--- config.mk ---
export PLATFORM = asap7
export DESIGN_NAME = fse_adapt_sched
export DESIGN_NICKNAME = d
export VERILOG_FILES = /design/src/rtl/fse_adapt_sched.sv
export SDC_FILE = /design/constraint.sdc
export NUM_CORES = 1
export LEC_CHECK = 0
export ABC_CLOCK_PERIOD_IN_PS = 420
export BUFFER_PORTS_ARGS = -buffer_cell BUFx4_ASAP7_75t_R
export CORE_MARGIN = 0.5
export CORE_UTILIZATION = 50
export CORNER = TC
export DETAILED_ROUTE_END_ITERATION = 16
export PLACE_DENSITY = 0.69
export SYNTH_ARGS = -nofsm -noshare
export SYNTH_HDL_FRONTEND = slang
export SYNTH_SLANG_ARGS = --single-unit
--- constraint.sdc ---
# times in ps, capacitances in fF
create_clock -name clk -period 420 [get_ports clk]
set_clock_uncertainty 10 [all_clocks]
set_input_delay 63 -clock clk [delete_from_list [all_inputs] [get_ports clk]]
set_output_delay 63 -clock clk [all_outputs]
set_load 1 [all_outputs]
--- src/rtl/fse_adapt_sched.sv ---
// -----------------------------------------------------------------------------
// fse_adapt_sched
//   Adaptation scheduler for the fractionally spaced equalizer and its
//   polyphase filter. Owns the 4-phase sample counter, produces the symbol
//   tick and the tap-update strobe, and walks the convergence sequence
//   IDLE -> WARMUP -> CMA (blind) -> DD (decision-directed).
//
// Ports
//   clk          system clock
//   i_reset_n    asynchronous reset, active low
//   i_enable     sample valid; the phase counter advances only while high
//   i_start      (re)start the sequence from WARMUP
//   i_stop       return to IDLE; wins over i_start
//   i_lock       lock indicator, only looked at on symbol boundaries
//   i_freeze     masks o_update_en; state and counters keep running
//   o_phase      polyphase index 0..3
//   o_sym_tick   one-cycle pulse on the cycle after a 3->0 phase wrap
//   o_update_en  one-cycle tap-update strobe, coincident with o_sym_tick
//   o_state      00 IDLE, 01 WARMUP, 10 CMA, 11 DD (also the FSM debug view)
//   o_dd_mode    high while in DD
// -----------------------------------------------------------------------------
module fse_adapt_sched #(
    parameter int NB_CNT      = 16,
    parameter int WARMUP_SYM  = 32,
    parameter int CMA_MAX_SYM = 1024,
    parameter int LOCK_HOLD   = 8
) (
    input  logic       clk,
    input  logic       i_reset_n,
    input  logic       i_enable,
    input  logic       i_start,
    input  logic       i_stop,
    input  logic       i_lock,
    input  logic       i_freeze,
    output logic [1:0] o_phase,
    output logic       o_sym_tick,
    output logic       o_update_en,
    output logic [1:0] o_state,
    output logic       o_dd_mode
);

    typedef enum logic [1:0] {
        ST_IDLE   = 2'b00,
        ST_WARMUP = 2'b01,
        ST_CMA    = 2'b10,
        ST_DD     = 2'b11
    } state_t;

    // Terminal counts; the counters are compared against these before they
    // could ever reach saturation.
    localparam logic [NB_CNT-1:0] WARMUP_LAST = NB_CNT'(WARMUP_SYM - 1);
    localparam logic [NB_CNT-1:0] CMA_LAST    = NB_CNT'(CMA_MAX_SYM - 1);
    localparam logic [7:0]        LOCK_LAST   = 8'(LOCK_HOLD - 1);

    state_t            state_q, state_nx;
    logic [1:0]        phase_q, phase_nx;
    logic [NB_CNT-1:0] sym_q, sym_nx;
    logic [7:0]        lock_q, lock_nx;
    logic [7:0]        unlock_q, unlock_nx;
    logic              tick_q, tick_nx;
    logic              upd_q, upd_nx;
    logic              dd_q;
    logic              boundary;

    // Last sample of a symbol: everything sequence-related moves only here.
    assign boundary = (state_q != ST_IDLE) && (phase_q == 2'd3) && i_enable;

    always_comb begin
        state_nx  = state_q;
        phase_nx  = phase_q;
        sym_nx    = sym_q;
        lock_nx   = lock_q;
        unlock_nx = unlock_q;
        tick_nx   = 1'b0;
        upd_nx    = 1'b0;

        if (i_stop || i_start) begin
            state_nx  = i_stop ? ST_IDLE : ST_WARMUP;
            phase_nx  = 2'd0;
            sym_nx    = '0;
            lock_nx   = '0;
            unlock_nx = '0;
        end else begin
            if ((state_q != ST_IDLE) && i_enable) begin
                phase_nx = phase_q + 2'd1;
            end
            tick_nx = boundary;
            // Update uses the pre-edge mode: the last WARMUP symbol gives
            // none, the symbol that leaves CMA or DD still updates.
            upd_nx  = boundary && state_q[1] && !i_freeze;

            if (boundary) begin
                unique case (state_q)
                    ST_WARMUP: begin
                        if (sym_q == WARMUP_LAST) begin
                            state_nx = ST_CMA;
                            sym_nx   = '0;
                        end else if (sym_q != '1) begin
                            sym_nx = sym_q + NB_CNT'(1);
                        end
                    end
                    ST_CMA: begin
                        if ((i_lock && (lock_q == LOCK_LAST)) || (sym_q == CMA_LAST)) begin
                            state_nx  = ST_DD;
                            sym_nx    = '0;
                            lock_nx   = '0;
                            unlock_nx = '0;
                        end else begin
                            if (sym_q != '1) sym_nx = sym_q + NB_CNT'(1);
                            if (!i_lock)             lock_nx = '0;
                            else if (lock_q != '1)   lock_nx = lock_q + 8'd1;
                        end
                    end
                    ST_DD: begin
                        if (!i_lock && (unlock_q == LOCK_LAST)) begin
                            state_nx  = ST_CMA;
                            sym_nx    = '0;
                            lock_nx   = '0;
                            unlock_nx = '0;
                        end else if (i_lock) begin
                            unlock_nx = '0;
                        end else if (unlock_q != '1) begin
                            unlock_nx = unlock_q + 8'd1;
                        end
                    end
                    default: ;
                endcase
            end
        end
    end

    always_ff @(posedge clk or negedge i_reset_n) begin
        if (!i_reset_n) begin
            state_q  <= ST_IDLE;
            phase_q  <= 2'd0;
            sym_q    <= '0;
            lock_q   <= '0;
            unlock_q <= '0;
            tick_q   <= 1'b0;
            upd_q    <= 1'b0;
            dd_q     <= 1'b0;
        end else begin
            state_q  <= state_nx;
            phase_q  <= phase_nx;
            sym_q    <= sym_nx;
            lock_q   <= lock_nx;
            unlock_q <= unlock_nx;
            tick_q   <= tick_nx;
            upd_q    <= upd_nx;
            dd_q     <= (state_nx == ST_DD);
        end
    end

    assign o_phase     = phase_q;
    assign o_sym_tick  = tick_q;
    assign o_update_en = upd_q;
    assign o_state     = state_q;
    assign o_dd_mode   = dd_q;

endmodule

======== Yosys cells after proc, flatten, opt, wreduce, memory -nomap -nowiden ========
Cells that the tools add are included.
operators by class
  add/subtract/negate cells ............... 4
  equality and inequality tests ........... 16
  mux-type cells .......................... 32
  reductions and logical operators ........ 19
operators by type and width
  kind                   count
  $mux 16                6
  $mux 8                 12
  $pmux 16 s3            1
  $pmux 8 s2             2
  $add 16x1->16 const B  1
  $add 8x1->8 const B    2
  $eq 16x10->1 const B   1
  $eq 16x5->1 const B    1
  $eq 8x3->1 const B     2
  $ne 16x16->1 const B   1
  $ne 8x8->1 const B     2
  $mux 2                 7
  $ne 5x5->1 const B     2
  $eq 2x2->1 const B     4
  $reduce_and 4->1       2
  $logic_and 1x1->1      7
  $ne 3x3->1 const B     2
  $pmux 2 s3             1
  $reduce_bool 2->1      3
  $reduce_bool 4->1      1
  $mux 1                 3
  $reduce_and 3->1       1
  $reduce_bool 3->1      1
  $add 2x1->2 const B    1
  other kinds (3)        5
storage, ports and cells
  bits in registers ....................... 39
  bits of input ports ..................... 7
  output and inout port bits .............. 7
  logic and storage cells ................. 79

======== Depth between registers and ports, before layout ========
Gate-level depths: netlist of the first run.
  depth after elaboration ................. 8
  gate-level depth with buffers ........... 9
  depth with buffers taken out ............ 5

======== Worst setup path before layout of the first run ========
OpenSTA, ideal clock, no wires.
  kind .................................... register -> register
  from .................................... reg sym_q[1]
  to ...................................... reg lock_q[4]
  library setup time ...................... 28.3 ps
  arrival time ............................ 301.2 ps
  required time ........................... 381.7 ps
  path slack .............................. 80.5 ps
  stages on the path, launching flop included .. 9
  path buffers ............................ 3
  clock period less this slack ............ 339.5 ps
  cells stage by stage .................... DFFASRHQNx1 -> OR5x1 -> OR5x1 -> BUFx6f -> AND4x2 -> BUFx6f -> OR3x1 -> BUFx6f -> OAI22x1
on the way
  cells in the longest elaborated chain, start to end .. 6
  elaborated cells between the ends (all ways) .. 8
  those cells by class .................... 2 x eq/ne; 4 x mux; 2 x reduce/logical
RTL lines
  element                 line  source
  from (decl)             57    logic [NB_CNT-1:0] sym_q, sym_nx;
  from (signal assigned)  145   sym_q <= sym_nx;
  $eq 16x10->1 *          103   if ((i_lock && (lock_q == LOCK_LAST)) || (sym_q == CMA_LAST)) begin
  $logic_or 1x1->1 *      103
  $mux 8                  103
  $pmux 8 s2              93    unique case (state_q)
  $mux 8                  92    if (boundary) begin
  $mux 8                  77    if (i_stop || i_start) begin
  to (signal assigned)    146   lock_q <= lock_nx;
  to (decl)               58    logic [7:0] lock_q, lock_nx;
Mark *: on every way between the ends. The rest lies on a longest branch, timed or not. The select of a mux whose other input is x is not followed.
A chain may end at the register's enable or synchronous reset.

======== Worst setup path after layout of the first run ========
  from .................................... reg sym_q[1]
  to ...................................... reg lock_q[1]
The elaborated chain is that of the path after synthesis.

==> key figures, run 1 <==
Clock network
  – CTS tree: built
  – Cts hold-fix bufs: 0
  – Num Clock Sinks: 39
  – Cts bufs inserted: 5
  – CTS resizes: 0
  – Clock Latency Late Sink: 54 ps
  – Clk slew on worst S/H paths: 36 ps
  – Postcts setup bufs: 0
  – H-tree Lvls: 2
  – Root buffer cell: BUFx2
  – Max clock buf depth: 2

Power and ir drop
  – Clock share of power: 0.419
  – Leak: 29.3 nW
  – PD cells: 3570 nW/um^2
  – Flop pwr share: 0.413
  – Maximum vdd drop: 1.79 mV
  – Switching Share: 0.344
  – Psw: 53.3 uW
  – Logic pwr share: 0.168
  – Internal power: 102 uW

Global route
  – Gr ovfl total: 0
  – First-pass GRT wire length: 1110 um
  – Largest net degree at the start of global routing: 40
  – Total GRT Usage: 0.0864
  – Vias in the first global route: 2531

Timing
  – RSZ-0062 raised after global routing: false
  – Fin crit share: 0.880
  – Slew headroom: 0.668
  – Setup TNS: 0 ps
  – Max Freq: 2710 MHz
  – Setup ws final: 50.4 ps
  – Final hold vios: 0
  – Worst Tran Pin Value: 106 ps
  – Final Critical Period: 370 ps
  – Final setup vio count: 0
  – Slew Viols, Final: 0

Critical path
  – WP data required: 443 ps
  – Crit-path cells: OR5x1 > OR5x1 > AND4x2 > OR3x1 > OAI22x1
  – Slowest CP cell: DFFASRHQNx1
  – CP endpoint kind: flip-flop
  – Startpoint types: flip-flop
  – CP Class: flip-flop to flip-flop
  – Worst stage delay on the critical path: 80 ps
  – Top cell by count, worst path: OR5x1
  – Worst-path fanout max: 10
  – Crit path DAT: 393 ps

Worst hold path
  – Hold Crit Class: input pin to asynchronous set/reset pin

Routing
  – Vias post-DR: 2784
  – Router iterations before antenna repair: 4
  – Post-route ant nets: 0
  – Total Wirelength: 657 um
  – DR vias/cell: 6.98
  – DRT iter0 DRCs: 54
  – Drt wl/cell: 1.65 um
  – Residual DRC: 0

Placed design
  – Final HPWL DP: 490 um
  – Setup WS pre-CTS: 57.4 ps
  – GPL Wtd Cong: 0.529
  – I/O Buffers: 13

Layout
  – Nets: 341
  – Final Util: 0.571
  – Share of layout cells above drive strength 1: 0.164
  – Antenna cells: 0
  – Area Overhead vs Synth: 11.0%

Status
  – Status: completed

Synthesis
  – Mapped Area: 39.1 um^2
  – Gate Count Post-Synth: 291
  – Register bit total from synthesis: 39
  – Cell variety after synth: 33
  – Sequential fraction of the synthesis area: 0.378
  – Async set-reset flop share out of synthesis: 1.00
  – Ys flop type: DFFASRHQNx1
  – Synth Area per Inst: 0.134 um^2
  – Ys Warns: 1

Flow run
  – Max-cap viol count: 0

Floorplanning
  – Rows: 32
  – Starting density of the core: 0.514
  – Die Ht: 9.85 um
  – Core ar.: 76.0 um^2
  – IO Pins: 14
  – DIE AREA: 96.9 um^2
  – Die Wd: 9.85 um
==> cell families after synthesis <==
group / synth area share
and+or+nand+nor: 0.338
buffers and inverters: 0.0824
DFF: 0.378
other: 0.00112
AOI/OAI and AO/OA: 0.200
==> critical path: cells and delay by family (launching register included) <==
kind / cells / cell delay [ps]
AND/OR/NAND/NOR: 4 / 233
flip-flops: 1 / 80
AO/OA/AOI/OAI: 1 / 23
==> placed cells by master, fill, tap and decap left out, types with 5 or more instances in the layout <==
cell type / n
DFFASRHQNx1: 39
TIEHIx1: 39
INVx1: 35
AND3x1: 26
NAND2x1: 20
OR3x1: 18
NOR2x1: 16
OR4x1: 15
AO21x1: 13
BUFx4: 13
OR2x2: 11
AND2x2: 9
AOI211x1: 9
OR5x1: 8
OAI21x1: 8
AND4x1: 7
OAI22x1: 6
BUFx2: 6
AOI21x1: 5
==> final cells by class <==
cell class | count | area (um^2)
well taps | 64 | 1.87
fillers | 425 | 32.6
repair buffers | 17 | 1.68
clock buffers | 8 | 0.787
multi-input cells | 197 | 21.1
inverters | 35 | 1.53
flip-flops and latches | 39 | 14.8
tie cells | 39 | 1.71
==> state kept, by name, indices dropped and copies added, names as in the netlist <==
signal,count
lock_q,8
o_dd_mode,1
o_phase,2
o_state,2
o_sym_tick,1
o_update_en,1
sym_q,16
unlock_q,8
==> synthesized netlist by cell type (all sizes together), types with 3 or more instances <==
| cell type | n | area share |
|---|---|---|
| AO32 | 3 | 0.0089 |
| AOI22 | 3 | 0.011 |
| AOI21 | 5 | 0.015 |
| AND4 | 8 | 0.021 |
| NAND2 | 20 | 0.045 |
| AND2 | 9 | 0.020 |
| OR5 | 8 | 0.024 |
| NOR2 | 16 | 0.036 |
| OR3 | 18 | 0.040 |
| BUF | 19 | 0.043 |
| INV | 35 | 0.039 |
| NAND3 | 3 | 0.012 |
| AOI211 | 9 | 0.040 |
| OA31 | 4 | 0.022 |
| OAI22 | 6 | 0.022 |
| AO21 | 13 | 0.029 |
| NOR3 | 3 | 0.012 |
| OR2 | 11 | 0.025 |
| AND3 | 26 | 0.058 |
| OAI21 | 8 | 0.024 |
| OR4 | 15 | 0.039 |
| DFFASRHQN | 39 | 0.38 |
==> worst paths after layout <==
check	startpoint	to	slack, ps	cells past startpoint
min in group clk	i_freeze	o_update_en$_DFF_PN0_	19	3
worst min register to register	sym_q[15]$_DFFE_PN0P_	sym_q[15]$_DFFE_PN0P_	55	1
worst min-delay path	i_reset_n	unlock_q[6]$_DFFE_PN0P_	6	1
max in group asynchronous	i_reset_n	unlock_q[5]$_DFFE_PN0P_	355	1
worst max register to register	sym_q[1]$_DFFE_PN0P_	lock_q[1]$_DFFE_PN0P_	50	5
worst max-delay path	sym_q[1]$_DFFE_PN0P_	lock_q[1]$_DFFE_PN0P_	50	5
==> routing by layer <==
| layer | track usage | wire, um |
|---|---|---|
| M4 | 0.0196 | 54 |
| M2 | 0.211 | 259 |
| M3 | 0.173 | 333 |
| M6 | 0 | 0 |
| M7 | 0 | 0 |
| M5 | 0.0186 | 10 |
==> power by group through the flow <==
stage	clock network, mW	registers, mW	logic [mW]
2_1_floorplan	0	0.0659	0.0203
3_3_place_gp	0	0.0662	0.0257
3_5_place_dp	0	0.0663	0.0259
4_1_cts	0.0663	0.0639	0.0260
5_1_grt	0.0682	0.0640	0.0274
6_report	0.0649	0.0639	0.0260
==> stage by stage <==
step | std cells | cell area (um^2) | power (mW) | hold WS (ps)
6_report | 399 | 43.4 | 0.155 | 6.36
3_3_place_gp | 391 | 42.6 | 0.0919 | 56.5
4_1_cts | 399 | 43.4 | 0.156 | 11.2
5_1_grt | 399 | 43.4 | 0.160 | 9.91
3_5_place_dp | 391 | 42.6 | 0.0922 | 57.5
2_1_floorplan | 329 | 40.8 | 0.0862 | 31.8
No activity file was read; power rests on OpenSTA's default activity.
==> run 2, diff against run 1 <==
ABC_CLOCK_PERIOD_IN_PS = 300   (was 420)
PLACE_DENSITY = 0.72   (was 0.69)
clock period = 300 ps   (was 420 ps; I/O delays follow)
==> key figures, run 2 (synthesized netlist as in run 1, its figures left out) <==
Layout
  – Share of layout cells above drive strength 1: 0.340
  – Biggest regs: sym_q: 16 flops, lock_q: 8 flops, unlock_q: 8 flops
  – Non-filler instance count after layout: 470
  – Final Util: 0.671
  – Antenna cells: 0
  – Most common cell after layout, fill and taps aside: BUFx3
  – Nets: 412
  – Largest Register: sym_q
  – Max reg flops: 16
  – Area Overhead vs Synth: 30.5%
  – Most frequent cells in the layout: BUFx3 (63), DFFASRHQNx1 (39), TIEHIx1 (39)

Routing
  – Residual DRC: 0
  – Drt wl/cell: 1.68 um
  – DRT iter0 DRCs: 64
  – Post-route ant nets: 0
  – DR vias/cell: 6.87
  – M4 wire len: 85 um
  – DR WL M3: 397 um
  – Total Wirelength: 790 um
  – M2 WL: 299 um
  – Router iterations before antenna repair: 2
  – Vias post-DR: 3228

Critical path
  – Worst r2r src: sym_q[9]$_DFFE_PN0P_
  – Crit-path cells: OR5x1 > OR5x2 > AND4x2 > BUFx6f > OR4x1 > OAI21x1
  – WP data required: 328 ps
  – Crit path from: sym_q[9]$_DFFE_PN0P_
  – R2r setup slk: -18 ps
  – Slowest CP cell: OR5x2
  – Worst-case reg-to-reg path depth: 6
  – Reg2reg end: lock_q[0]$_DFFE_PN0P_
  – Startpoint types: flip-flop
  – Buffer and inverter count on the worst path: 1
  – Crit path max-delay family: simple AND/OR/NAND/NOR gates
  – CP endpoint kind: flip-flop
  – Crit. path cell count: 6
  – Worst-path fanout max: 6
  – CP Capture Point: lock_q[0]$_DFFE_PN0P_
  – Crit path DAT: 346 ps
  – Worst stage delay on the critical path: 73 ps
  – CP Class: flip-flop to flip-flop

Floorplanning
  – DIE AREA: 96.9 um^2
  – Starting density of the core: 0.514
  – Core ar.: 76.0 um^2
  – Die Wd: 9.85 um
  – IO Pins: 14
  – Die Ht: 9.85 um
  – Rows: 32

Status
  – Status: finished with violations
  – Failing checks: setup timing

Timing
  – Final hold vios: 0
  – Slew Viols, Final: 0
  – Max Freq: 3140 MHz
  – Setup TNS: -313 ps
  – RSZ-0062 raised after global routing: true
  – Final Critical Period: 318 ps
  – Slew headroom: 0.701
  – Fin crit share: 1.06
  – Setup ws final: -18.3 ps
  – Final setup vio count: 29
  – Worst Tran Pin Value: 95.8 ps

Power and ir drop
  – Clock share of power: 0.407
  – Leak: 44.2 nW
  – Psw: 81.6 uW
  – Internal power: 153 uW
  – Maximum vdd drop: 1.51 mV
  – Total power draw: 234 uW
  – PD cells: 4590 nW/um^2
  – Flop pwr share: 0.378
  – Switching Share: 0.348
  – Logic pwr share: 0.215

Clock network
  – Root buffer cell: BUFx2
  – Num Clock Sinks: 39
  – Clk slew on worst S/H paths: 37 ps
  – CTS tree: built
  – Clock Latency Late Sink: 55 ps
  – Max clock buf depth: 2
  – Cts bufs inserted: 5
  – H-tree Lvls: 2

Placed design
  – GPL Wtd Cong: 0.557
  – Inst Count DP: 448
  – Final HPWL DP: 555 um
  – Setup WS pre-CTS: -23.3 ps
  – I/O Buffers: 13

Global route
  – Total GRT Usage: 0.101
  – Vias in the first global route: 2863
  – Gr ovfl total: 0
  – First-pass GRT wire length: 1300 um
  – Largest net degree at the start of global routing: 40

Worst hold path
  – Hold Crit Class: input pin to asynchronous set/reset pin

Flow run
  – Max-cap viol count: 0
[run 2: through the flow]
stage	hold WS, ps	instance area [um^2]
3_5_place_dp	57.2	48.0
6_report	5.48	51.0
4_1_cts	6.19	50.7
3_3_place_gp	57.1	48.0
5_1_grt	6.27	51.0
2_1_floorplan	13.8	40.9
[run 2: power by group through the flow]
stage | clock, mW | sequential (mW) | combinational (mW)
finish | 0.0953 | 0.0887 | 0.0503
global route | 0.0999 | 0.0887 | 0.0527
CTS | 0.0968 | 0.0887 | 0.0493
detailed placement | 0 | 0.0920 | 0.0453
global placement | 0 | 0.0920 | 0.0449
floorplan | 0 | 0.0922 | 0.0287
[run 2: cell type report]
class | count | area [um^2]
Tap cell | 64 | 1.87
Multi-Input combinational cell | 199 | 22.1
Clock buffer | 7 | 0.744
Tie cell | 39 | 1.71
Clock inverter | 1 | 0.0729
Timing Repair Buffer | 86 | 8.22
Inverter | 35 | 1.53
Fill cell | 423 | 25.0
Sequential cell | 39 | 14.8
[run 2: worst register-to-register path: stages (launching register included)]
cell and delay [ps]:
DFFASRHQNx1 69, OR5x1 54, OR5x2 73, AND4x2 29, BUFx6f 20, OR4x1 38
OAI21x1 10
[run 2: worst min path at each step]
stage	from	end	slack, ps
3_5_place_dp	i_reset_n	unlock_q[5]$_DFFE_PN0P_	57
6_report	i_reset_n	unlock_q[5]$_DFFE_PN0P_	5
5_1_grt	i_reset_n	unlock_q[5]$_DFFE_PN0P_	6
2_1_floorplan	i_reset_n	lock_q[0]$_DFFE_PN0P_	14
3_3_place_gp	i_reset_n	unlock_q[5]$_DFFE_PN0P_	57
4_1_cts	i_reset_n	unlock_q[3]$_DFFE_PN0P_	6
[run 2: repair_timing]
item / CTS / global route
endpoints found under the hold margin: 40 / 0
pin swaps: 26 / 13
hold buffers: 2 / 0
gates cloned: 3 / 1
setup buffers: 7 / 1
resized for setup: 14 / 3
setup endpoints to repair: 32 / 33
[run 2: per-layer routing]
layer / vias to the layer above / global-route usage / share of wire
M7: - / 0 / 0
M6: 0 / 0 / 0
M5: 0 / 0.0160 / 0.011
M4: 18 / 0.0196 / 0.11
M3: 224 / 0.201 / 0.50
M2: 1755 / 0.257 / 0.38
M1: 1231 / - / -
==> run 3, diff against run 2 <==
CORE_UTILIZATION = 56   (was 50)
PLACE_DENSITY = 0.79   (was 0.72)
SLEW_MARGIN = 20   (was default)
TNS_END_PERCENT = 50   (was default)
==> key figures, run 3 (synthesized netlist as in run 1, its figures left out) <==
Power and ir drop
  – Flop pwr share: 0.376
  – Internal power: 147 uW
  – Logic pwr share: 0.237
  – Psw: 87.9 uW
  – Leak: 50.9 nW
  – Maximum vdd drop: 2.19 mV
  – PD cells: 4350 nW/um^2
  – Switching Share: 0.373
  – Clock share of power: 0.387

Critical path
  – Startpoint types: flip-flop
  – Buffer and inverter count on the worst path: 3
  – Worst-path fanout max: 5
  – Crit path max-delay family: simple AND/OR/NAND/NOR gates
  – WP data required: 341 ps
  – Worst stage delay on the critical path: 69 ps
  – CP Class: flip-flop to flip-flop
  – Slowest CP cell: DFFASRHQNx1
  – Crit path DAT: 362 ps
  – CP endpoint kind: flip-flop
  – Crit-path cells: OR5x1 > OR5x1 > BUFx3 > NAND3x2 > BUFx3 > BUFx6f > AO21x1 > AOI22x1

Clock network
  – Num Clock Sinks: 39
  – Max clock buf depth: 2
  – Clock Latency Late Sink: 56 ps
  – CTS tree: built
  – Cts bufs inserted: 5
  – Clk slew on worst S/H paths: 42 ps
  – H-tree Lvls: 2
  – Root buffer cell: BUFx2

Global route
  – Largest net degree at the start of global routing: 40
  – Gr ovfl total: 0
  – Vias in the first global route: 2981
  – Total GRT Usage: 0.119
  – First-pass GRT wire length: 1350 um

Floorplanning
  – Die Ht: 9.36 um
  – Die Wd: 9.36 um
  – IO Pins: 14
  – Starting density of the core: 0.581
  – Core ar.: 67.4 um^2
  – Rows: 30
  – DIE AREA: 87.6 um^2

Timing
  – Max Freq: 3110 MHz
  – Fin crit share: 1.07
  – Worst Tran Pin Value: 96.8 ps
  – Slew headroom: 0.697
  – Slew Viols, Final: 0
  – Final hold vios: 0
  – RSZ-0062 raised after global routing: true
  – Final setup vio count: 33
  – Final Critical Period: 322 ps
  – Setup ws final: -21.8 ps

Layout
  – Most frequent cells in the layout: BUFx3 (86), DFFASRHQNx1 (39), TIEHIx1 (39)
  – Nets: 442
  – Non-filler instance count after layout: 496
  – Antenna cells: 0
  – Most common cell after layout, fill and taps aside: BUFx3
  – Largest Register: sym_q
  – Biggest regs: sym_q: 16 flops, lock_q: 8 flops, unlock_q: 8 flops
  – Fillers: 273
  – Max reg flops: 16
  – Share of layout cells above drive strength 1: 0.385
  – Area Overhead vs Synth: 38.2%

Routing
  – Drt wl/cell: 1.83 um
  – Vias post-DR: 3471
  – DRT iter0 DRCs: 53
  – Post-route ant nets: 0
  – DR vias/cell: 7.00
  – Total Wirelength: 909 um
  – Residual DRC: 0
  – Router iterations before antenna repair: 3

Worst hold path
  – Hold Crit Class: input pin to flip-flop

Placed design
  – I/O Buffers: 13
  – Setup WS pre-CTS: -30.4 ps
  – Final HPWL DP: 591 um
  – Inst Count DP: 464
  – GPL Wtd Cong: 0.534

Flow run
  – Max-cap viol count: 0

Status
  – Failing checks: setup timing
  – Status: finished with violations
run 3: repair_timing:
action                     4_1_cts  5_1_grt
hold endpoints to repair        39        0
hold buffers                     1        0
pin swaps                       28       31
setup endpoints to repair       35       35
resized for setup               13       15
gates cloned                     1        0
setup buffers                   15        7
run 3: worst min-delay path, cell delays in order:
cell and delay, ps:
BUFx4 19, OR4x1 15, INVx1 8
run 3: path summary, 6_finish.rpt:
path | start | end | cells after the start | slack (ps)
worst max-delay path | sym_q[8]$_DFFE_PN0P_ | sym_q[13]$_DFFE_PN0P_ | 8 | -22
min in group asynchronous | i_reset_n | unlock_q[7]$_DFFE_PN0P_ | 2 | 4
worst min register to register | lock_q[4]$_DFFE_PN0P_ | lock_q[4]$_DFFE_PN0P_ | 1 | 56
max in group asynchronous | i_reset_n | sym_q[13]$_DFFE_PN0P_ | 2 | 244
worst min-delay path | i_freeze | o_update_en$_DFF_PN0_ | 3 | 2
worst max register to register | sym_q[8]$_DFFE_PN0P_ | sym_q[13]$_DFFE_PN0P_ | 8 | -22
run 3: layout make-up:
class / instances / area [um^2] / share of cell area
multi-input cells: 198 / 22.1 / 0.410
flip-flops and latches: 39 / 14.8 / 0.273
repair buffers: 117 / 11.4 / 0.211
well taps: 60 / 1.75 / 0.0324
tie cells: 39 / 1.71 / 0.0315
inverters: 35 / 1.55 / 0.0286
clock buffers: 6 / 0.569 / 0.0105
clock inverters: 2 / 0.175 / 0.00324
run 3: metrics by stage:
step / utilization / power, mW / setup TNS, ps / cell area (um^2) / hold slack (ps)
final: 0.803 / 0.235 / -458 / 54.1 / 1.76
after global routing: 0.803 / 0.241 / -559 / 54.1 / 1.07
after CTS: 0.778 / 0.231 / -309 / 52.4 / 2.01
after detailed placement: 0.737 / 0.141 / -550 / 49.7 / 57.7
after global placement: 0.737 / 0.141 / -400 / 49.7 / 55.8
after floorplan: - / 0.121 / -394 / 40.9 / 13.8
run 3: metal layers:
metal / track usage / share of wire / wire length, um
M3: 0.242 / 0.54 / 487
M6: 0 / 0 / 0
M2: 0.296 / 0.33 / 298
M5: 0.0191 / 0.020 / 18
M4: 0.0235 / 0.12 / 105
M7: 0 / 0 / 0
run 3: power groups by stage:
stage | sequential [mW] | clock, mW | combinational (mW)
after global placement | 0.0919 | 0 | 0.0491
after floorplan | 0.0922 | 0 | 0.0286
final | 0.0885 | 0.0912 | 0.0558
after detailed placement | 0.0919 | 0 | 0.0496
after global routing | 0.0886 | 0.0943 | 0.0579
after CTS | 0.0885 | 0.0901 | 0.0529
